[src/rtl/keypad_operand_loader.sv]
// Keypad operand loader: counts scanner nibble pulses into 16-bit operands, hands them to the MAC
// over valid/ack and captures the result. Define LOADER_OPC_EN to also collect a third operand (op_c).
module keypad_operand_loader #(
  parameter int WORD_W       = 16,
  parameter int NIBBLES      = 4,
  parameter int DONE_TIMEOUT = 1024
) (
  input  logic              Clock,
  input  logic              reset_n,
  input  logic              clear,
  input  logic              key_ready,
  input  logic [WORD_W-1:0] key_word,
  output logic              KeyRd,
  output logic [WORD_W-1:0] op_a,
  output logic [WORD_W-1:0] op_b,
  output logic [WORD_W-1:0] op_c,
  output logic              op_valid,
  input  logic              op_ack,
  input  logic              mac_done,
  input  logic [WORD_W-1:0] mac_result,
  output logic [WORD_W-1:0] result,
  output logic              result_valid,
  output logic              timeout_err
);

  localparam int NW = (NIBBLES > 1) ? $clog2(NIBBLES) : 1;
  localparam int TW = (DONE_TIMEOUT > 1) ? $clog2(DONE_TIMEOUT) : 1;
  localparam logic [NW-1:0] NIB_LAST  = NW'(NIBBLES - 1);
  localparam logic [TW-1:0] WAIT_LAST = TW'(DONE_TIMEOUT - 1);

  typedef enum logic [2:0] {
    COLLECT_A,
    COLLECT_B,
    COLLECT_C,
    ISSUE,
    WAIT_DONE
  } state_e;

  state_e            state_q, state_d;
  logic [NW-1:0]     nib_q, nib_d;
  logic [TW-1:0]     wait_q, wait_d;
  logic [WORD_W-1:0] op_a_q, op_a_d;
  logic [WORD_W-1:0] op_b_q, op_b_d;
  logic [WORD_W-1:0] result_q, result_d;
  logic              keyrd_q, keyrd_d;
  logic              op_valid_q, op_valid_d;
  logic              result_valid_q, result_valid_d;
  logic              timeout_q, timeout_d;
`ifdef LOADER_OPC_EN
  logic [WORD_W-1:0] op_c_q, op_c_d;
`endif

  // Pulses only count while KeyRd is already high, so the cycle right after reset release is deaf.
  logic accept;
  logic last_nib;
  assign accept   = key_ready && keyrd_q;
  assign last_nib = (nib_q == NIB_LAST);

  always_comb begin
    // NOTE: every combinational output gets a default first so no path leaves it unassigned (no latch).
    state_d        = state_q;
    nib_d          = nib_q;
    wait_d         = wait_q;
    op_a_d         = op_a_q;
    op_b_d         = op_b_q;
    result_d       = result_q;
    op_valid_d     = op_valid_q;
    result_valid_d = 1'b0;
    timeout_d      = timeout_q;
`ifdef LOADER_OPC_EN
    op_c_d         = op_c_q;
`endif

    if (clear) begin
      state_d    = COLLECT_A;
      nib_d      = '0;
      wait_d     = '0;
      op_valid_d = 1'b0;
      timeout_d  = 1'b0;
    end else begin
      unique case (state_q)
        COLLECT_A: begin
          if (accept) begin
            nib_d = nib_q + NW'(1);
            if (last_nib) begin
              op_a_d  = key_word;
              nib_d   = '0;
              state_d = COLLECT_B;
            end
          end
        end
        COLLECT_B: begin
          if (accept) begin
            nib_d = nib_q + NW'(1);
            if (last_nib) begin
              op_b_d  = key_word;
              nib_d   = '0;
`ifdef LOADER_OPC_EN
              state_d = COLLECT_C;
`else
              state_d = ISSUE;
`endif
            end
          end
        end
        COLLECT_C: begin
`ifdef LOADER_OPC_EN
          if (accept) begin
            nib_d = nib_q + NW'(1);
            if (last_nib) begin
              op_c_d  = key_word;
              nib_d   = '0;
              state_d = ISSUE;
            end
          end
`else
          state_d = COLLECT_A;
`endif
        end
        ISSUE: begin
          // op_valid rises one cycle after entry; ack is only honoured once it is visible.
          if (op_valid_q && op_ack) begin
            op_valid_d = 1'b0;
            wait_d     = '0;
            state_d    = WAIT_DONE;
          end else begin
            op_valid_d = 1'b1;
          end
        end
        WAIT_DONE: begin
          if (mac_done) begin
            result_d       = mac_result;
            result_valid_d = 1'b1;
            wait_d         = '0;
            state_d        = COLLECT_A;
          end else if (wait_q == WAIT_LAST) begin
            timeout_d = 1'b1;
            wait_d    = '0;
            state_d   = COLLECT_A;
          end else begin
            wait_d = wait_q + TW'(1);
          end
        end
        default: state_d = COLLECT_A;
      endcase
    end

    keyrd_d = (state_d == COLLECT_A) || (state_d == COLLECT_B) || (state_d == COLLECT_C);
  end

  always_ff @(posedge Clock or negedge reset_n) begin
    if (!reset_n) begin
      // NOTE: operand/result registers are reset too, because these drive outputs that must read 0 after reset.
      state_q        <= COLLECT_A;
      nib_q          <= '0;
      wait_q         <= '0;
      op_a_q         <= '0;
      op_b_q         <= '0;
      result_q       <= '0;
      keyrd_q        <= 1'b0;
      op_valid_q     <= 1'b0;
      result_valid_q <= 1'b0;
      timeout_q      <= 1'b0;
`ifdef LOADER_OPC_EN
      op_c_q         <= '0;
`endif
    end else begin
      // NOTE: non-blocking assignments so every register samples the pre-edge value of the others.
      state_q        <= state_d;
      nib_q          <= nib_d;
      wait_q         <= wait_d;
      op_a_q         <= op_a_d;
      op_b_q         <= op_b_d;
      result_q       <= result_d;
      keyrd_q        <= keyrd_d;
      op_valid_q     <= op_valid_d;
      result_valid_q <= result_valid_d;
      timeout_q      <= timeout_d;
`ifdef LOADER_OPC_EN
      op_c_q         <= op_c_d;
`endif
    end
  end

  assign KeyRd        = keyrd_q;
  assign op_a         = op_a_q;
  assign op_b         = op_b_q;
  assign op_valid     = op_valid_q;
  assign result       = result_q;
  assign result_valid = result_valid_q;
  assign timeout_err  = timeout_q;
`ifdef LOADER_OPC_EN
  assign op_c         = op_c_q;
`else
  assign op_c         = '0;
`endif

endmodule

[config.mk]
export PLATFORM = ihp-sg13g2
export DESIGN_NAME = keypad_operand_loader
export DESIGN_NICKNAME = d
export VERILOG_FILES = /design/src/rtl/keypad_operand_loader.sv
export SDC_FILE = /design/constraint.sdc
export NUM_CORES = 1
export LEC_CHECK = 0
export BUFFER_PORTS_ARGS = -buffer_cell sg13g2_buf_4
export CAP_MARGIN = 10
export CORE_ASPECT_RATIO = 0.75
export CORE_UTILIZATION = 55
export DETAILED_ROUTE_END_ITERATION = 8
export MAX_ROUTING_LAYER = Metal4
export PLACE_DENSITY = 0.87
export RECOVER_POWER = 100
export SLEW_MARGIN = 10
export SYNTH_ARGS = -nofsm -noshare
export SYNTH_HDL_FRONTEND = slang
export SYNTH_SLANG_ARGS = --single-unit
[constraint.sdc]
create_clock -name Clock -period 2.2 [get_ports Clock]
set_input_delay 0.11 -clock Clock [delete_from_list [all_inputs] [get_ports Clock]]
set_output_delay 0.11 -clock Clock [all_outputs]
set_load 0.1 [all_outputs]
==> flow_summary.toml, run 1 <==
[min_path]
hold_path_depth = 4
hold_end = "state_q[2]$_DFF_PN0_"
min_path_type = "in2reg"
min_from = "op_ack"

[route]
drt-initial-drc-count = 115
first_pass_iters = 5
ant_nets = 0
routed_via_density = 5.82
vias = 2294
wl_per_cell_um = 29.3
route.detailed.drc = 0
wirelength_um = 11500

[sta]
drv_fanout = 1
worst_pin_slew_ps = 540
finalCriticalPeriod_ps = 1550
setup_viol = 0
finalCritPeriodShare_pct = 70.5
skew_ps = 5.90
tns_ps = 0
hold_viol_final = 0
rsz0062_at_grt = "no"
slew_violations = 0
clock.fmax_ghz = 0.645
slew_headroom_pct = 78.5

[clocking]
worstSkewPairLatency_ps = 330
path_clk_slew_ps = 30
htree_levels = 4
clock_path_buffers = 2
clock-sinks = 67
numCtsBuffers = 17
cts_root_buf = "buf_4"
cts_resized = 0
tritoncts = "done"

[die]
pin_count = 106
core_area_um2 = 9340
start_util_pct = 56.2
dieArea_um2 = 17700
die_y_um = 120
taps = 0
fp.dieW_um = 148
rows = 22

[critical_path]
timing.rr.start = "state_q[2]$_DFF_PN0_"
critPathRequiredTime_ps = 2400
endpoint_kind = "register"
regToRegEndpoint = "op_b[7]$_DFFE_PN0P_"
arrival_ps = 1750
crit_path_start_kind = "input pin"
ff2ff_path_depth = 5
r2r_slack_ps = 710
cp_max_fo = 8
critPathKind = "in2reg"
startpoint = "clear"

[final_layout]
antenna_cells = 0
final_nets = 421
drive_gt1_share_pct = 15.0
final_cell_count_no_fill = 394
syn2layout_area_growth_pct = 37.0
fillers = 347

[synthesis]
yosysWarnings = 1
synthSimpleGateAreaFrac_pct = 8.86
synth_mux_area_share_pct = 16.8
synth_comb_area_leader = "multiplexers"
synth_compound_area_share_pct = 5.25
ys_seq_elements = 67
syn_inst = 229
synth-xor-area-share_pct = 0.830
synth_area_um2 = 5250
synth_cell_type_count = 30
synth_area_per_cell_um2 = 22.9
yosysSeqAreaShare_pct = 62.6

[global_routing]
grt_pass1_wl_um = 17500
track_usage_pct = 12.6
grt_overflow_total = 0
grt_pass1_vias = 2418
grt_start_max_net_pins = 17
antenna_found_initial = 0

[placement]
place_inst = 330
hpwlAfterDp_um = 7910
gp_congestion = 0.688
port_buffers = 89

[power_and_ir_drop]
p_per_area_nw_per_um2 = 430
ir_drop_uv = 10700
power.leakage_nw = 199

[run_status]
outcome = "finished, violations left"
violations = "fanout limit"

[job]
max_cap_violations = 0
==> cell usage in the layout (no fill, tap or decap), types with 4 or more instances in the layout <==
cell type       n
buf_4          36
mux2_2          6
dlygate4sd3_1  34
a22oi_1         8
inv_1          24
a21oi_1         5
nor2_1          6
dfrbpq_1       67
nand2_1         7
nor3_1          4
mux2_1         42
o21ai_1        10
buf_1          77
buf_8          16
nand3_1         8
nand4_1         7
tielo          16
==> critical path: stages <==
cell and delay, ps:
dlygate4sd3_1 360, buf_1 130, buf_1 150, nor4_1 370, buf_1 230, buf_1 190
a22oi_1 110, o21ai_1 100
==> registers in the layout, indices dropped and copies added (netlist names) <==
| signal | cells |
|---|---|
| KeyRd | 1 |
| nib_q | 2 |
| op_a | 16 |
| op_b | 16 |
| op_valid | 1 |
| result | 16 |
| result_valid | 1 |
| state_q | 3 |
| timeout_err | 1 |
| wait_q | 10 |
==> layer usage <==
| layer | track usage (%) | wire length, µm | up-vias |
|---|---|---|---|
| Metal2 | 22.8 | 5990 | 1092 |
| Metal4 | 0.454 | 306 | 0 |
| Metal5 | - | 0 | - |
| Metal3 | 14.1 | 5250 | 50 |
| Metal1 | - | - | 1152 |
==> repair_timing <==
item	CTS	global route
endpoints found under the hold margin	52	0
hold buffers	34	0
setup buffers	0	0
setup endpoints to repair	0	0
==> cells by family after synthesis <==
logic type,count (synthesis)
AOI/OAI and AO/OA,27
xor gates and xnor gates,3
buffers and inverters,37
DFF,67
muxes,48
other,1
and+or+nand+nor,46
==> synthesized netlist by cell type <==
master / instances / area (µm²)
or2_1: 2 / 18.1
and2_2: 1 / 10.9
nor3_2: 1 / 16.3
a22oi_1: 8 / 86.8
nor3_1: 3 / 27.2
nor2_2: 1 / 10.9
tielo: 1 / 7.26
a21oi_1: 5 / 45.4
nor2b_1: 1 / 9.07
buf_2: 5 / 45.4
buf_8: 2 / 47.2
nand3_1: 8 / 72.6
nand3b_1: 3 / 38.1
and4_1: 2 / 29.0
mux2_2: 6 / 120
xor2_1: 3 / 43.5
dfrbpq_1: 67 / 3280
buf_1: 19 / 138
or4_1: 2 / 29.0
a21o_1: 3 / 38.1
mux2_1: 42 / 762
nor2_1: 5 / 36.3
nand4_1: 7 / 76.2
nand2_1: 7 / 50.8
nand2b_1: 1 / 9.07
inv_1: 11 / 59.9
and2_1: 1 / 9.07
a221oi_1: 1 / 14.5
nor4_2: 1 / 21.8
o21ai_1: 10 / 90.7
==> worst max-delay path by stage <==
stage	to	slack (ps)
5_1_grt	wait_q[4]$_DFFE_PN0P_	520
4_1_cts	op_b[15]$_DFFE_PN0P_	750
3_3_place_gp	result[11]$_DFFE_PN0P_	820
2_1_floorplan	op_a[10]$_DFFE_PN0P_	670
3_5_place_dp	result[4]$_DFFE_PN0P_	760
6_report	wait_q[4]$_DFFE_PN0P_	650
==> power by group <==
part           internal, W  switching [W]
clock             0.000565       0.000355
sequential         0.00173      0.0000216
combinational     0.000115       0.000310
==> through the flow <==
stage                     utilization (%)  power (W)  cell area, µm²  hold WS, ps  setup slack, ps
after floorplan                         -    0.00205            5350          207              668
after global placement               70.5    0.00218            6580          270              823
after detailed placement             70.5    0.00219            6580          276              759
after CTS                            81.4    0.00313            7600         59.4              754
after global routing                 76.9    0.00318            7190         58.5              524
final                                76.9    0.00309            7190         81.4              650
==> layout make-up <==
| type | instances | area [µm²] | area share, % |
|---|---|---|---|
| repair buffers | 146 | 1620 | 22.6 |
| inverters | 11 | 59.9 | 0.833 |
| flip-flops and latches | 67 | 3280 | 45.7 |
| tie cells | 16 | 116 | 1.62 |
| clock buffers | 17 | 392 | 5.45 |
| multi-input cells | 124 | 1640 | 22.9 |
| clock inverters | 13 | 70.8 | 0.985 |
No activity file was read; power rests on OpenSTA's default activity.
==> inputs of run 2 (changes only) <==
--- a/config.mk
+++ b/config.mk
@@ -8,10 +8,10 @@
 export BUFFER_PORTS_ARGS = -buffer_cell sg13g2_buf_4
 export CAP_MARGIN = 10
 export CORE_ASPECT_RATIO = 0.75
-export CORE_UTILIZATION = 55
+export CORE_UTILIZATION = 51
 export DETAILED_ROUTE_END_ITERATION = 8
 export MAX_ROUTING_LAYER = Metal4
-export PLACE_DENSITY = 0.87
+export PLACE_DENSITY = 0.82
 export RECOVER_POWER = 100
 export SLEW_MARGIN = 10
 export SYNTH_ARGS = -nofsm -noshare
==> constraint.sdc (replaced) <==
create_clock -name Clock -period 1.5 [get_ports Clock]
set_input_delay 0.075 -clock Clock [delete_from_list [all_inputs] [get_ports Clock]]
set_output_delay 0.075 -clock Clock [all_outputs]
set_load 0.1 [all_outputs]
==> flow_summary.toml, run 2 (synthesis gave the netlist of run 1 again) <==
[run_status]
outcome = "finished, violations left"
violations = "fanout limit"

[sta]
finalCriticalPeriod_ps = 1360
finalCritPeriodShare_pct = 90.6
rsz0062_at_grt = "no"
hold_viol_final = 0
drv_fanout = 1
clock.fmax_ghz = 0.736
tns_ps = 0
worst_pin_slew_ps = 441
holdWs_ps = 15.8
skew_ps = 4.73
setup_viol = 0
slew_headroom_pct = 82.4
slew_violations = 0

[final_layout]
antenna_cells = 0
syn2layout_area_growth_pct = 37.7
final_nets = 422
layout_commonest_cell = "buf_1"
layout_common_cells = "buf_1, dfrbpq_1, mux2_1, buf_4, dlygate4sd3_1"
fillers = 366
drive_gt1_share_pct = 15.9

[die]
rows = 22
die_y_um = 123
core_area_um2 = 9700
pin_count = 106
fp.dieW_um = 152
start_util_pct = 54.1
taps = 0
dieArea_um2 = 18700

[route]
drt-initial-drc-count = 62
first_pass_iters = 4
ant_nets = 0
wirelength_um = 11000
metal2Wirelength_um = 5780
vias = 2184
route.detailed.drc = 0
wl_metal3_um = 5010
wl_per_cell_um = 27.9
routed_via_density = 5.53
routed-wl-metal4_um = 213

[placement]
port_buffers = 89
hpwlAfterDp_um = 7980
gp_congestion = 0.695

[min_path]
hold_path_depth = 4
hold_end = "state_q[2]$_DFF_PN0_"
min_from = "op_ack"
min_path_type = "in2reg"

[critical_path]
critPathKind = "reg2reg"
arrival_ps = 1570
critPathRequiredTime_ps = 1710
r2r_slack_ps = 140
cp_max_fo = 8
endpoint_kind = "register"
timing.rr.start = "state_q[1]$_DFF_PN0_"
ff2ff_path_depth = 5
crit_path_start_kind = "register"
regToRegEndpoint = "op_b[5]$_DFFE_PN0P_"

[global_routing]
top_usage_layer = "Metal2"
antenna_found_initial = 0
grt_pass1_vias = 2448
metal3_usage_pct = 13.3
use_metal2_pct = 20.5
grt_use_metal4_pct = 0.388
track_usage_pct = 11.6
grt_overflow_total = 0
grt_start_max_net_pins = 17
grt_pass1_wl_um = 17400

[clocking]
tritoncts = "done"
numCtsBuffers = 17
clock-sinks = 67
path_clk_slew_ps = 30
cts_setup_buffers = 0
cts_root_buf = "buf_4"
worstSkewPairLatency_ps = 330
htree_levels = 4
clock_path_buffers = 2
cts_resized = 0

[job]
max_cap_violations = 0

[power_and_ir_drop]
seq_power_share_pct = 56.7
p_clk_share_pct = 29.6
netSwitchingFraction_pct = 21.9
p_per_area_nw_per_um2 = 626
p_sw_w = 0.000990
power.leakage_nw = 223
ir_drop_uv = 6070
internal_power_w = 0.00353
combPwrFrac_pct = 13.7
==> run 2: changes by cell type in the layout (fill, tap and decap cells not counted), sizes merged <==
cell | previous run | this run
buf | 129 | 130
==> run 2: power groups by stage <==
stage               clock (W)  combinational [W]  sequential, W
finish                0.00134           0.000620        0.00256
CTS                   0.00135           0.000676        0.00257
detailed placement          0           0.000617        0.00259
floorplan                   0           0.000150        0.00286
global placement            0           0.000610        0.00259
global route          0.00144           0.000646        0.00257
==> run 2: layout make-up <==
type,count,area (µm²),share of cell area [%]
clock buffers,17,392,5.43
flip-flops and latches,67,3280,45.5
tie cells,16,116,1.61
multi-input cells,124,1660,23.0
repair buffers,147,1640,22.7
inverters,11,59.9,0.829
clock inverters,13,70.8,0.980
==> run 2: per-layer routing <==
metal	up-vias	share of wire, %
Metal5	-	0
Metal4	0	1.9
Metal3	41	46
Metal2	988	53
Metal1	1155	-
==> run 2: worst max path at each step <==
stage	cells after the start	end	slack [ps]	start
floorplan	5	op_a[10]$_DFFE_PN0P_	140	KeyRd$_DFF_PN0_
finish	5	op_b[5]$_DFFE_PN0P_	140	state_q[1]$_DFF_PN0_
global placement	5	op_a[13]$_DFFE_PN0P_	290	state_q[2]$_DFF_PN0_
detailed placement	5	op_b[5]$_DFFE_PN0P_	230	state_q[2]$_DFF_PN0_
CTS	5	op_b[5]$_DFFE_PN0P_	210	state_q[1]$_DFF_PN0_
global route	5	op_a[5]$_DFFE_PN0P_	60	state_q[1]$_DFF_PN0_
==> run 2: timing repair <==
item                                   in CTS  in global routing
endpoints found under the hold margin      54                  0
hold buffers                               34                  0
setup endpoints to repair                   0                  0
==> run 2: critical path, cell delays in order, from the launching register on <==
cell and delay (ps):
dfrbpq_1 210, nor2_1 140, nand4_1 230, nor3_1 180, buf_1 260, mux2_1 220
==> run 2: stage by stage <==
stage,utilization [%],total power [W],cell area (µm²),setup slack (ps),std cells
finish,74.4,0.00452,7220,141,395
CTS,78.5,0.00460,7610,213,395
global placement,68.0,0.00320,6600,291,331
detailed placement,68.0,0.00321,6600,232,331
floorplan,-,0.00301,5360,138,244
global route,74.4,0.00466,7220,57.4,395
==> inputs of run 3 (changes only) <==
--- a/config.mk
+++ b/config.mk
@@ -8,10 +8,10 @@
 export BUFFER_PORTS_ARGS = -buffer_cell sg13g2_buf_4
 export CAP_MARGIN = 10
 export CORE_ASPECT_RATIO = 0.75
-export CORE_UTILIZATION = 51
+export CORE_UTILIZATION = 40
 export DETAILED_ROUTE_END_ITERATION = 8
 export MAX_ROUTING_LAYER = Metal4
-export PLACE_DENSITY = 0.82
+export PLACE_DENSITY = 0.66
 export RECOVER_POWER = 100
 export SLEW_MARGIN = 10
 export SYNTH_ARGS = -nofsm -noshare
==> flow_summary.toml, run 3 (synthesis gave the netlist of run 1 again) <==
[global_routing]
antenna_found_initial = 0
grt_overflow_total = 0
track_usage_pct = 9.42
grt_pass1_wl_um = 16600
grt_pass1_vias = 2462
grt_start_max_net_pins = 17

[route]
vias = 2166
drt-initial-drc-count = 101
ant_nets = 0
first_pass_iters = 4
wirelength_um = 10700
routed_via_density = 5.44
wl_per_cell_um = 26.9
route.detailed.drc = 0

[critical_path]
crit_family = "simple AND/OR/NAND/NOR gates"
path_buf_inv = 1
cp_max_fo = 8
crit_path_start_kind = "register"
slowest_delay_ps = 270
critPathKind = "reg2reg"
endpoint_kind = "register"
crit_path_top_delay_cell = "nor3_2"
critPathRequiredTime_ps = 1710
arrival_ps = 1560
crit_chain = "nor2_2, nand4_1, nor3_2, buf_2, mux2_1"

[die]
dieArea_um2 = 22400
die_y_um = 134
core_area_um2 = 12400
fp.dieW_um = 167
rows = 25
pin_count = 106
taps = 0
start_util_pct = 42.2

[placement]
hpwlAfterDp_um = 8060
placed_area_um2 = 6640
gp_congestion = 0.682
port_buffers = 89

[final_layout]
layout_commonest_cell = "buf_1"
final_util_pct = 58.4
antenna_cells = 0
final_area_um2 = 7260
drive_gt1_share_pct = 16.8
layout_common_cells = "buf_1, dfrbpq_1, mux2_1, buf_4, dlygate4sd3_1"
syn2layout_area_growth_pct = 38.4
final_nets = 425

[clocking]
numCtsBuffers = 17
worstSkewPairLatency_ps = 330
tritoncts = "done"
clock_path_buffers = 2
path_clk_slew_ps = 30
htree_levels = 4
cts_root_buf = "buf_4"
clock-sinks = 67

[power_and_ir_drop]
power.leakage_nw = 382
p_per_area_nw_per_um2 = 624
netSwitchingFraction_pct = 22.1
internal_power_w = 0.00353
seq_power_share_pct = 56.5
p_clk_share_pct = 29.8
combPwrFrac_pct = 13.7
p_sw_w = 0.00100
finalPower_w = 0.00453
ir_drop_uv = 7030

[sta]
clock.fmax_ghz = 0.742
finalCritPeriodShare_pct = 89.8
tns_ps = 0
hold_viol_final = 0
finalCriticalPeriod_ps = 1350
drv_fanout = 1
rsz0062_at_grt = "no"
worst_pin_slew_ps = 447
slew_violations = 0
setup_viol = 0
holdWs_ps = 17.9
slew_headroom_pct = 82.2
skew_ps = 3.68

[run_status]
outcome = "finished, violations left"
violations = "fanout limit"

[min_path]
min_path_type = "in2reg"

[job]
max_cap_violations = 0
## run 3: cell types whose count changed in the layout (fill, tap and decap cells not counted)
cell	delta
buf_2	+2
buf_1	+1
nor2_1	-1
nor2_2	+1
nor3_1	-1
nor3_2	+1
## run 3: final cells by class
class	instances	area (µm²)
Fill cell	619	5170
Sequential cell	67	3280
Multi-Input combinational cell	124	1670
Timing Repair Buffer	150	1660
Clock buffer	17	392
Tie cell	16	116
Clock inverter	13	70.8
Inverter	11	59.9
## run 3: what timing repair did
action | in CTS | in global routing
endpoints found under the setup margin | 0 | 1
gates resized for setup | 0 | 1
hold buffers | 34 | 0
endpoints found under the hold margin | 54 | 0
setup buffers | 0 | 0
## run 3: path summary, 6_finish.rpt
check / start / end / slack (ps) / cells past startpoint
max: state_q[2]$_DFF_PN0_ / op_a[6]$_DFFE_PN0P_ / 150 / 5
min: op_ack / state_q[2]$_DFF_PN0_ / 20 / 4
min in group asynchronous: reset_n / nib_q[0]$_DFFE_PN0P_ / 430 / 2
max reg2reg: state_q[2]$_DFF_PN0_ / op_a[6]$_DFFE_PN0P_ / 150 / 5
min reg2reg: wait_q[9]$_DFFE_PN0P_ / wait_q[9]$_DFFE_PN0P_ / 310 / 2
max in group asynchronous: reset_n / result[10]$_DFFE_PN0P_ / 520 / 4
## run 3: worst min-delay path, cell delays in order
cell and delay [ps]:
buf_4 60, nand2_1 60, nor3_1 50, a21o_1 80
## run 3: stage by stage
| stage | cells | worst slack [ps] |
|---|---|---|
| 2_1_floorplan | 244 | 138 |
| 3_3_place_gp | 334 | 253 |
| 3_5_place_dp | 334 | 184 |
| 4_1_cts | 398 | 169 |
| 5_1_grt | 398 | 9.33 |
| 6_report | 398 | 153 |
## run 3: power by group through the flow
stage / Combinational [W] / Clock (W) / Sequential (W)
after floorplan: 0.000150 / 0 / 0.00286
after global placement: 0.000616 / 0 / 0.00259
after detailed placement: 0.000618 / 0 / 0.00259
after CTS: 0.000679 / 0.00137 / 0.00257
after global routing: 0.000646 / 0.00146 / 0.00257
final: 0.000621 / 0.00135 / 0.00256
## run 3: per-layer routing
metal | track usage [%] | wire (µm) | vias to the layer above
Metal5 | - | 0 | -
Metal4 | 0 | 13 | 0
Metal3 | 12.2 | 5560 | 8
Metal2 | 15.0 | 5120 | 998
Metal1 | - | - | 1160
